### src/rtl/mas16ba_pkg.sv
// mas16ba_pkg
//   Shared definitions for the MAS16bA instruction set: opcode constants
//   (also used by the decoder), instruction width, field bit positions,
//   encoder state encodings and the imm/reg operand-form classifier.
package mas16ba_pkg;

  localparam int INSTR_W = 16;

  // Field bit positions inside a 16-bit instruction word
  localparam int OP_MSB  = 15;
  localparam int OP_LSB  = 12;
  localparam int RD_MSB  = 11;
  localparam int RD_LSB  = 10;
  localparam int RA_MSB  = 9;
  localparam int RA_LSB  = 8;
  localparam int OPB_MSB = 7;
  localparam int OPB_LSB = 0;

  // Opcode map
  localparam logic [3:0] OP_ADC  = 4'h0;
  localparam logic [3:0] OP_ADD  = 4'h1;
  localparam logic [3:0] OP_SUB  = 4'h2;
  localparam logic [3:0] OP_SBB  = 4'h3;
  localparam logic [3:0] OP_AND  = 4'h4;
  localparam logic [3:0] OP_OR   = 4'h5;
  localparam logic [3:0] OP_XOR  = 4'h6;
  localparam logic [3:0] OP_SHF  = 4'h7;
  localparam logic [3:0] OP_LDI  = 4'h8;
  localparam logic [3:0] OP_ADI  = 4'h9;
  localparam logic [3:0] OP_LD   = 4'hA;
  localparam logic [3:0] OP_ST   = 4'hB;
  localparam logic [3:0] OP_CMP  = 4'hC;
  localparam logic [3:0] OP_BR   = 4'hD;
  localparam logic [3:0] OP_CALL = 4'hE;
  localparam logic [3:0] OP_JMP  = 4'hF;

  typedef enum logic [1:0] {
    ST_IDLE = 2'd0,
    ST_LOAD = 2'd1,
    ST_DONE = 2'd2
  } enc_state_t;

  // True when the low byte carries an 8-bit immediate; this is the same
  // set the decoder uses to select its B operand from the immediate.
  function automatic logic is_imm_form(input logic [3:0] opcode);
    logic imm;
    imm = 1'b0;
    case (opcode)
      OP_ADC, OP_LDI, OP_ADI, OP_LD, OP_BR, OP_CALL, OP_JMP: imm = 1'b1;
      OP_ADD, OP_SUB, OP_SBB, OP_AND, OP_OR, OP_XOR, OP_SHF,
      OP_ST, OP_CMP:                                          imm = 1'b0;
      default:                                                imm = 1'b0;
    endcase
    return imm;
  endfunction

endpackage

### src/rtl/instr_encoder_16ba.sv
// instr_encoder_16ba
//   Packs MAS16bA instruction fields into 16-bit words and writes them to
//   consecutive instruction-memory addresses starting at BASE_ADDR.
//   Used for program load and BIST.
//
// Optional feature macro: ENC_CHECKSUM_EN (adds the checksum output).
//
// Ports
//   clk, rst                 clock and synchronous active-high reset
//   start                    begin a load at BASE_ADDR (ignored while loading)
//   in_valid / in_ready      field-set handshake; in_ready while loading
//   in_opcode,in_rd,in_ra    instruction fields
//   in_rb / in_c             reg-form operand B / imm-form immediate
//   in_last                  final instruction of the program
//   imem_wen/addr/wdata      registered memory write, one cycle after accept
//   word_count               words written since start
//   busy / done              state is LOAD / DONE
//   overflow                 sticky: memory filled before in_last
//   checksum                 XOR of written words (ENC_CHECKSUM_EN only)
//   dvdd, dgnd               supply/ground pins, no logic
module instr_encoder_16ba
  import mas16ba_pkg::*;
#(
  parameter int ADDR_W    = 8,
  parameter int BASE_ADDR = 0
) (
  input  logic                 clk,
  input  logic                 rst,
  input  logic                 start,
  input  logic                 in_valid,
  output logic                 in_ready,
  input  logic [3:0]           in_opcode,
  input  logic [1:0]           in_rd,
  input  logic [1:0]           in_ra,
  input  logic [1:0]           in_rb,
  input  logic [7:0]           in_c,
  input  logic                 in_last,
  output logic                 imem_wen,
  output logic [ADDR_W-1:0]    imem_addr,
  output logic [INSTR_W-1:0]   imem_wdata,
  output logic [ADDR_W:0]      word_count,
  output logic                 busy,
  output logic                 done,
  output logic                 overflow,
`ifdef ENC_CHECKSUM_EN
  output logic [INSTR_W-1:0]   checksum,
`endif
  inout  wire                  dvdd,
  inout  wire                  dgnd
);

  localparam logic [ADDR_W-1:0] PTR_LAST = '1;

  enc_state_t            r_state;
  enc_state_t            w_state_next;
  logic [ADDR_W-1:0]     r_ptr;
  logic                  r_wen;
  logic [ADDR_W-1:0]     r_addr;
  logic [INSTR_W-1:0]    r_wdata;
  logic [ADDR_W:0]       r_count;
  logic                  r_overflow;
  logic                  w_accept;
  logic                  w_start_ok;
  logic                  w_at_end;
  logic [INSTR_W-1:0]    w_word;
  logic [7:0]            w_opb;

  // Supply pins carry no logic; folded here so they are visibly consumed.
  wire w_unused_supply = dvdd ^ dgnd;

  assign w_accept   = in_valid && (r_state == ST_LOAD);
  assign w_start_ok = start && (r_state != ST_LOAD);
  assign w_at_end   = (r_ptr == PTR_LAST);

  // Operand B byte: immediate, or register id zero-extended to 8 bits.
  assign w_opb = is_imm_form(in_opcode) ? in_c : {6'b0, in_rb};

  always_comb begin
    w_word                   = '0;
    w_word[OP_MSB:OP_LSB]    = in_opcode;
    w_word[RD_MSB:RD_LSB]    = in_rd;
    w_word[RA_MSB:RA_LSB]    = in_ra;
    w_word[OPB_MSB:OPB_LSB]  = w_opb;
  end

  // State register
  always_ff @(posedge clk) begin
    if (rst) begin
      r_state <= ST_IDLE;
    end else begin
      r_state <= w_state_next;
    end
  end

  // Next state
  always_comb begin
    w_state_next = r_state;
    case (r_state)
      ST_IDLE: if (start) w_state_next = ST_LOAD;
      ST_LOAD: if (w_accept && (in_last || w_at_end)) w_state_next = ST_DONE;
      ST_DONE: if (start) w_state_next = ST_LOAD;
      default: w_state_next = ST_IDLE;
    endcase
  end

  // Datapath: write port, pointer, counters. start and accept are mutually
  // exclusive because accept needs LOAD and start is only honoured outside it.
  always_ff @(posedge clk) begin
    if (rst) begin
      r_wen      <= 1'b0;
      r_addr     <= '0;
      r_wdata    <= '0;
      r_count    <= '0;
      r_overflow <= 1'b0;
      r_ptr      <= ADDR_W'(BASE_ADDR);
    end else begin
      r_wen <= w_accept;
      if (w_start_ok) begin
        r_ptr      <= ADDR_W'(BASE_ADDR);
        r_count    <= '0;
        r_overflow <= 1'b0;
      end else if (w_accept) begin
        r_addr  <= r_ptr;
        r_wdata <= w_word;
        r_count <= r_count + (ADDR_W+1)'(1);
        // Pointer parks at the last address; the FSM leaves LOAD there.
        if (!w_at_end) begin
          r_ptr <= r_ptr + ADDR_W'(1);
        end
        if (w_at_end && !in_last) begin
          r_overflow <= 1'b1;
        end
      end
    end
  end

`ifdef ENC_CHECKSUM_EN
  logic [INSTR_W-1:0] r_checksum;

  // Updated on the accept edge, i.e. the same edge that raises imem_wen.
  always_ff @(posedge clk) begin
    if (rst) begin
      r_checksum <= '0;
    end else if (w_start_ok) begin
      r_checksum <= '0;
    end else if (w_accept) begin
      r_checksum <= r_checksum ^ w_word;
    end
  end

  assign checksum = r_checksum;
`endif

  assign in_ready   = (r_state == ST_LOAD);
  assign busy       = (r_state == ST_LOAD);
  assign done       = (r_state == ST_DONE);
  assign imem_wen   = r_wen;
  assign imem_addr  = r_addr;
  assign imem_wdata = r_wdata;
  assign word_count = r_count;
  assign overflow   = r_overflow;

endmodule

### config.mk
export PLATFORM = asap7
export DESIGN_NAME = instr_encoder_16ba
export DESIGN_NICKNAME = d
export VERILOG_FILES = /design/src/rtl/mas16ba_pkg.sv /design/src/rtl/instr_encoder_16ba.sv
export SDC_FILE = /design/constraint.sdc
export NUM_CORES = 1
export LEC_CHECK = 0
export ABC_AREA = 1
export BUFFER_PORTS_ARGS = -buffer_cell BUFx2_ASAP7_75t_R
export CAP_MARGIN = 10
export CORE_MARGIN = 1
export CORE_UTILIZATION = 55
export CORNER = TC
export CTS_BUF_LIST = BUFx8_ASAP7_75t_R
export DETAILED_ROUTE_END_ITERATION = 10
export GPL_TIMING_DRIVEN = 0
export PLACE_DENSITY = 0.88
export SLEW_MARGIN = 20
export SYNTH_ARGS = -nofsm -noshare
export SYNTH_HDL_FRONTEND = slang
export SYNTH_SLANG_ARGS = --single-unit
### constraint.sdc
# times in ps, capacitances in fF
create_clock -name clk -period 330 [get_ports clk]
set_input_delay 66 -clock clk [delete_from_list [all_inputs] [get_ports clk]]
set_output_delay 66 -clock clk [all_outputs]
set_load 1 [all_outputs]
### asap7_excerpts/config.mk
# From asap7/config.mk (excerpt)
# A value set with ?= is a default, which the design's own settings replace.
export DONT_USE_CELLS          = *x1p*_ASAP7* *xp*_ASAP7*
export DONT_USE_CELLS          += SDF* ICG*
export MIN_ROUTING_LAYER       ?= M2
export MIN_CLK_ROUTING_LAYER   ?= M4
export MAX_ROUTING_LAYER       ?= M7
### asap7_excerpts/tech.lef
# From asap7/lef/asap7_tech_1x_201209.lef (excerpt)
LAYER M2
  TYPE ROUTING ;
  DIRECTION HORIZONTAL ;
  WIDTH 0.018 ;
  PITCH 0.045 0.036 ;
END M2
LAYER M3
  TYPE ROUTING ;
  DIRECTION VERTICAL ;
  PITCH 0.036 ;
  WIDTH 0.018 ;
END M3
LAYER M4
  TYPE ROUTING ;
  DIRECTION HORIZONTAL ;
  PITCH 0.048 ;
  WIDTH 0.024 ;
END M4
LAYER M5
  TYPE ROUTING ;
  DIRECTION VERTICAL ;
  PITCH 0.048 ;
  WIDTH 0.024 ;
END M5
LAYER M6
  TYPE ROUTING ;
  DIRECTION HORIZONTAL ;
  PITCH 0.064 ;
  WIDTH 0.032 ;
END M6
LAYER M7
  TYPE ROUTING ;
  DIRECTION VERTICAL ;
  PITCH 0.064 ;
  WIDTH 0.032 ;
  TYPE ROUTING ;
  DIRECTION VERTICAL ;
END M7
# From asap7/lef/asap7sc7p5t_28_R_1x_220121a.lef (excerpt)
SITE asap7sc7p5t
  CLASS CORE ;
  SIZE 0.054 BY 0.270 ;
END asap7sc7p5t
### asap7_excerpts/setRC.tcl
# From asap7/setRC.tcl (excerpt)
# kohm/um and fF/um, for estimates until the routed wires are extracted.
set_layer_rc -layer M2 -resistance 4.62311E-02 -capacitance 1.84542E-01
set_layer_rc -layer M3 -resistance 3.63251E-02 -capacitance 1.53955E-01
set_layer_rc -layer M4 -resistance 2.03083E-02 -capacitance 1.89434E-01
set_layer_rc -layer M5 -resistance 1.93005E-02 -capacitance 1.71593E-01
set_layer_rc -layer M6 -resistance 1.18619E-02 -capacitance 1.76146E-01
set_layer_rc -layer M7 -resistance 1.25311E-02 -capacitance 1.47030E-01
set_wire_rc -signal -resistance 3.23151E-02 -capacitance 1.73323E-01
set_wire_rc -clock -resistance 5.13971E-02 -capacitance 1.44549E-01
### asap7_excerpts/cells.lib
/* Excerpt of the cell library that the flow read, with its values unchanged. Cells: for some kinds
   of gate, the type with the most instances after synthesis. Some cells of the worst setup path
   after synthesis are included. Some of that path's arcs have their delay table, in full. All files
   have the units and conditions of the first. Everything else is left out. */
/* asap7/lib/NLDM/asap7sc7p5t_AO_RVT_TT_nldm_211120.lib.gz */
library (asap7sc7p5t_AO_RVT_TT_nldm_211120) {
  delay_model : table_lookup;
  capacitive_load_unit (1,ff);
  leakage_power_unit : "1pW";
  time_unit : "1ps";
  voltage_unit : "1V";
  nom_temperature : 25;
  nom_voltage : 0.7;
  operating_conditions (PVT_0P7V_25C) {
    process : 1;
    temperature : 25;
    voltage : 0.7;
  }
  cell (AO21x1_ASAP7_75t_R) {
    area : 0.08748;
    leakage_power () {
      value : 121.333;
    }
    pin (Y) {
      direction : output;
      function : "(A1 * A2) + (B)";
    }
    pin (A1) {
      direction : input;
      capacitance : 0.556025;
    }
    pin (A2) {
      direction : input;
      capacitance : 0.57002;
    }
    pin (B) {
      direction : input;
      capacitance : 0.570737;
    }
  }
}
/* asap7/lib/NLDM/asap7sc7p5t_INVBUF_RVT_TT_nldm_220122.lib.gz */
library (asap7sc7p5t_INVBUF_RVT_TT_nldm_211120) {
  lu_table_template (delay_template_7x7_x1) {
    variable_1 : input_net_transition;
    variable_2 : total_output_net_capacitance;
  }
  cell (INVx1_ASAP7_75t_R) {
    area : 0.04374;
    leakage_power () {
      value : 51.1588;
    }
    pin (Y) {
      direction : output;
      function : "!A";
    }
    pin (A) {
      direction : input;
      capacitance : 0.619928;
    }
  }
  cell (INVx5_ASAP7_75t_R) {
    area : 0.10206;
    pin (Y) {
      direction : output;
      function : "!A";
      timing () {
        related_pin : "A";
        timing_sense : negative_unate;
        timing_type : combinational;
        cell_fall (delay_template_7x7_x1) {
          index_1 ("5, 10, 20, 40, 80, 160, 320");
          index_2 ("2.88, 5.76, 11.52, 23.04, 46.08, 92.16, 184.32");
          values ( \
            "5.39867, 7.35245, 11.1407, 18.7391, 33.7975, 63.9166, 124.243", \
            "6.9175, 9.04748, 12.8291, 20.3205, 35.5168, 65.5972, 125.824", \
            "8.99907, 11.9048, 16.3926, 24.0205, 38.9911, 69.0751, 129.361", \
            "11.7272, 15.7942, 21.9666, 31.1393, 46.2684, 76.5042, 136.898", \
            "15.1485, 20.7386, 29.2722, 41.9583, 60.3366, 90.7784, 150.925", \
            "19.4751, 27.2404, 38.8749, 56.4584, 81.9166, 119.241, 180.032", \
            "24.3913, 35.0684, 51.1688, 75.0893, 110.139, 161.462, 236.435" \
          );
        }
      }
    }
    pin (A) {
      direction : input;
      capacitance : 2.90749;
    }
  }
}
/* asap7/lib/NLDM/asap7sc7p5t_OA_RVT_TT_nldm_211120.lib.gz */
library (asap7sc7p5t_OA_RVT_TT_nldm_211120) {
  cell (OA21x2_ASAP7_75t_R) {
    area : 0.10206;
    leakage_power () {
      value : 177.822;
    }
    pin (Y) {
      direction : output;
      function : "(A1 * B) + (A2 * B)";
    }
    pin (A1) {
      direction : input;
      capacitance : 0.554684;
    }
    pin (A2) {
      direction : input;
      capacitance : 0.584891;
    }
    pin (B) {
      direction : input;
      capacitance : 0.572654;
    }
  }
}
/* asap7/lib/NLDM/asap7sc7p5t_SEQ_RVT_TT_nldm_220123.lib */
library (asap7sc7p5t_SEQ_RVT_TT_nldm_220123) {
  cell (DFFHQNx1_ASAP7_75t_R) {
    area : 0.2916;
    leakage_power () {
      value : 229.737;
    }
    pin (QN) {
      direction : output;
      function : "IQN";
    }
    pin (CLK) {
      direction : input;
      capacitance : 0.474736;
    }
    pin (D) {
      direction : input;
      capacitance : 0.558822;
    }
    ff (IQN,IQNN) {
      clocked_on : "CLK";
      next_state : "!D";
    }
  }
}
/* asap7/lib/NLDM/asap7sc7p5t_SIMPLE_RVT_TT_nldm_211120.lib.gz */
library (asap7sc7p5t_SIMPLE_RVT_TT_nldm_211120) {
  lu_table_template (delay_template_7x7_x1) {
    variable_1 : input_net_transition;
    variable_2 : total_output_net_capacitance;
  }
  cell (NOR2x2_ASAP7_75t_R) {
    area : 0.1458;
    pin (Y) {
      direction : output;
      function : "(!A * !B)";
      timing () {
        related_pin : "B";
        timing_sense : negative_unate;
        timing_type : combinational;
        cell_rise (delay_template_7x7_x1) {
          index_1 ("5, 10, 20, 40, 80, 160, 320");
          index_2 ("1.44, 2.88, 5.76, 11.52, 23.04, 46.08, 92.16");
          values ( \
            "8.34589, 11.2507, 17.0118, 28.2723, 50.7796, 95.738, 185.601", \
            "9.89096, 12.8734, 18.6496, 29.9308, 52.5435, 97.4514, 187.264", \
            "12.4282, 16.01, 21.7877, 33.1574, 55.6265, 100.49, 190.381", \
            "15.8227, 20.4957, 27.949, 39.6375, 62.1807, 107.256, 196.874", \
            "20.1114, 26.5314, 36.6688, 52.0416, 75.9927, 120.925, 210.315", \
            "25.5267, 34.1195, 47.5992, 68.4126, 100.217, 147.987, 238.288", \
            "32.1251, 43.3743, 61.5303, 89.5269, 132.023, 196.224, 293.337" \
          );
        }
      }
    }
    pin (A) {
      direction : input;
      capacitance : 1.93079;
    }
    pin (B) {
      direction : input;
      capacitance : 2.05083;
    }
  }
}
* The excerpt's cells in the synthesized netlist
** Instances and area
- INVx1 :: count 52, area of all instances 2.274 um^2
- DFFHQNx1 :: count 45, area of all instances 13.122 um^2
- OA21x2 :: count 41, area of all instances 4.184 um^2
- AO21x1 :: count 22, area of all instances 1.925 um^2
- NOR2x2 :: count 1, area of all instances 0.146 um^2
- INVx5 :: count 1, area of all instances 0.102 um^2
- types not in the excerpt (21) :: count 88, area of all instances 8.806 um^2
- total :: count 250, area of all instances 30.560 um^2

* Cell delays on the worst setup path before layout
Ideal clock, no wire load.
** Launch
- Path kind :: flip-flop to flip-flop
- Launch clock arrival :: 0.0 ps
** Arcs
- DFFHQNx1 :: arc CLK->QN, edges rise->fall, input transition 0.0 ps, fanout 2, load 2.15 fF, cell delay 53.0 ps
- INVx2 :: arc A->Y, edges fall->rise, input transition 29.9 ps, fanout 3, load 2.54 fF, cell delay 16.3 ps
- AND3x4 :: arc A->Y, edges rise->rise, input transition 18.6 ps, fanout 1, load 2.34 fF, cell delay 28.5 ps
- BUFx12f :: arc A->Y, edges rise->rise, input transition 13.6 ps, fanout 9, load 8.13 fF, cell delay 19.2 ps
- INVx5 :: arc A->Y, edges rise->fall, input transition 11.3 ps, fanout 8, load 5.04 fF, cell delay 8.9 ps
- AOI21x1 :: arc B->Y, edges fall->rise, input transition 9.8 ps, fanout 4, load 4.17 fF, cell delay 25.3 ps
- NAND2x2 :: arc B->Y, edges rise->fall, input transition 42.9 ps, fanout 5, load 4.46 fF, cell delay 20.9 ps
- INVx3 :: arc A->Y, edges fall->rise, input transition 25.0 ps, fanout 3, load 3.15 fF, cell delay 14.2 ps
- NAND2x2 :: arc B->Y, edges rise->fall, input transition 15.9 ps, fanout 2, load 1.58 fF, cell delay 9.8 ps
- AND2x4 :: arc B->Y, edges fall->fall, input transition 11.3 ps, fanout 1, load 2.04 fF, cell delay 19.5 ps
- NOR2x2 :: arc B->Y, edges fall->rise, input transition 9.0 ps, fanout 1, load 0.56 fF, cell delay 7.8 ps
** At the end point
- Data arrival time :: 223.4 ps
- Required time :: 312.0 ps
- Slack :: 88.7 ps

==> metrics <==
status=finished clean; Synth Instances=250; share of the synthesized area in the top cell type=0.4294; # diodes=0; post-synthesis sequential area ratio=0.4294; remaining global-route overflow=0; DR DRC count=0; synth warn=1; CTS Buf Count=5; drt first pass iters=2; adder-cell area share of the yosys netlist=0; crit path DAT=197 ps; Post-Syn Area=30.56 um2; Initial Util=0.5666; CTS tree=done; Hold WS=39.38 ps; Post-DP HPWL=434.1 um; core area=53.93 um2; final wirelength=546 um; Netlist cell types=27; DIE WIDTH=9.454 um; largest family of logic cells by synthesized area=compound AO/OA/AOI/OAI gates; ys flop type=DFFHQNx1; Clock power frac=0.334; vias in the first global route=2171; post-synth top area cell=DFFHQNx1; Async S/R FF share, synth=0; clock skew=2.001 ps; Hold WC Path Type=primary input to flop; Post-Syn Area per Cell=0.1222 um2; Commonest cells post-synth=INVx1 (52), DFFHQNx1 (45), OA21x2 (41); Die Span Y=9.454 um; fill count=275; CP Buf/Inv Count=3; setup TNS=0 ps; Comb pwr share=0.149; VDD IR-drop max=2472 uV; CTS clk-pin slew, worst paths=16 ps; WS Path Type=flop to output pin; period utilization=0.7963; Max-Slew Margin vs Limit=0.8188; synth top area cells=DFFHQNx1 (43%), OA21x2 (14%), INVx1 (7.4%); power per cell area=8939 mW/mm2; 1st-iter DRT viols=16; dpl cell area=36.51 um2; I/O pin cnt=63; Seq pwr share=0.517; IO buf count=60; switching fraction of total power=0.2287; share of layout cells above drive strength 1=0.4259; Hold Fails Final Rpt=0; CTS H-Tree Depth=2; Finished Layout Cells=371; Placer Congestion=0.5174; Critical Path RT=264 ps; syn_nets=275; FF+latch count, synth=45; CTS Hold Buffers Added=0; Post-DRT Antenna Nets=0; routed vias/inst=5.989; worst skew pair latency=47 ps; CP Max Fanout=7; total power=0.3361 mW; Worst Slack Setup Final=67.21 ps; count of endpoints without a timing constraint=2; Most Frequent Cell on Critical Path=BUFx2; Compound-Gate Fraction of Synth Area=0.2610; Simple-Gate Fraction of Synth Area=0.1999; largest net degree at the start of global routing=13; xor/xnor share of the synthesized area=0; slowest CP cell=DFFHQNx1; Max Clock Freq=3.805 GHz; worst-margin pin slew=58.00 ps; postcts setup bufs=0; vias=2222; area delta synth->final=23.04%; max cap viols=0; Setup violations, final=0; Startpoint Class=flop; static leakage=35.78 nW; Root Buffer=BUFx8; Top delay family on crit path=flip-flops; P_sw=0.07687 mW; final cell utilization of the core=0.6972; kind of end point of the critical path=output pin; pre-CTS WS=56.11 ps; count leader, synth=INVx1; unrepaired setup endpoints after global routing=no; Final min period=262.8 ps; row count=27; total track usage=0.07989; global-route wire length before repair=927 um; Pins Over Slew Limit=0; nets@finish=342; largest stage delay on the critical path=60 ps; Cell Chain, Critical Path=INVx2 -> AND2x2 -> BUFx2 -> BUFx2; CTS sink count=45; clock buffer depth=2; design area=37.60 um2; placed insts=364; die area=89.38 um2; PostCTS Resize Cnt=0; Int Pwr=0.2592 mW; Avg WL per Cell=1.472 um
[path summary, 6_finish.rpt]
check | slack (ps) | end | cells after the start | from
setup / recovery | 67 | in_ready | 4 | r_state[0]
hold / removal | 39 | r_state[0] | 2 | rst
setup reg to reg | 73 | r_ptr[6] | 9 | r_state[0]
hold reg to reg | 53 | imem_addr[5] | 1 | imem_addr[5]
[layout by cell type, fill, tap and decap left out, types with 2 or more instances in the layout]
| cell type | n |
|---|---|
| NAND3x1 | 2 |
| AND3x2 | 2 |
| DFFHQNx1 | 45 |
| AO21x1 | 22 |
| NOR2x1 | 13 |
| AND2x4 | 2 |
| OAI21x1 | 3 |
| BUFx2 | 68 |
| OA21x2 | 41 |
| INVx1 | 53 |
| NAND2x2 | 2 |
| NAND2x1 | 16 |
| BUFx8 | 6 |
| AOI21x1 | 11 |
| AND3x1 | 12 |
| AND2x2 | 7 |
[cell families after synthesis]
group / after synthesis
buffers and inverters: 64
and+or+nand+nor: 62
DFF: 45
AOI/OAI and AO/OA: 79
[final cells by class]
class / count / area (um2) / share of cell area
multi-input cells: 141 / 14.08 / 0.3746
flip-flops and latches: 45 / 13.12 / 0.3490
repair buffers: 60 / 4.374 / 0.1163
inverters: 55 / 2.508 / 0.06669
well taps: 54 / 1.575 / 0.04188
clock buffers: 6 / 1.050 / 0.02792
plain buffers: 9 / 0.8456 / 0.02249
clock inverters: 1 / 0.04374 / 0.001163
[registers in the layout, summed over array words and instances, names as in the netlist]
signal      count
imem_wen        1
imem_wdata     16
overflow        1
imem_addr       8
word_count      9
r_state         2
r_ptr           8
[layer usage]
layer,global-route usage,wire length [um],vias to the layer above
M1,-,-,923
M2,0.1662,210,1140
M3,0.1658,256,126
M4,0.02914,56,33
M5,0.02658,24,0
M6,0,0,0
M7,0,0,-
[power by group through the flow]
stage / logic (mW) / clock network (mW) / registers, mW
2_1_floorplan: 0.0344 / 0 / 0.179
3_3_place_gp: 0.0497 / 0 / 0.179
3_5_place_dp: 0.0502 / 0 / 0.179
4_1_cts: 0.0505 / 0.114 / 0.174
5_1_grt: 0.0529 / 0.118 / 0.174
6_report: 0.0501 / 0.112 / 0.174
Note: power is estimated with default switching activity, not from simulation.
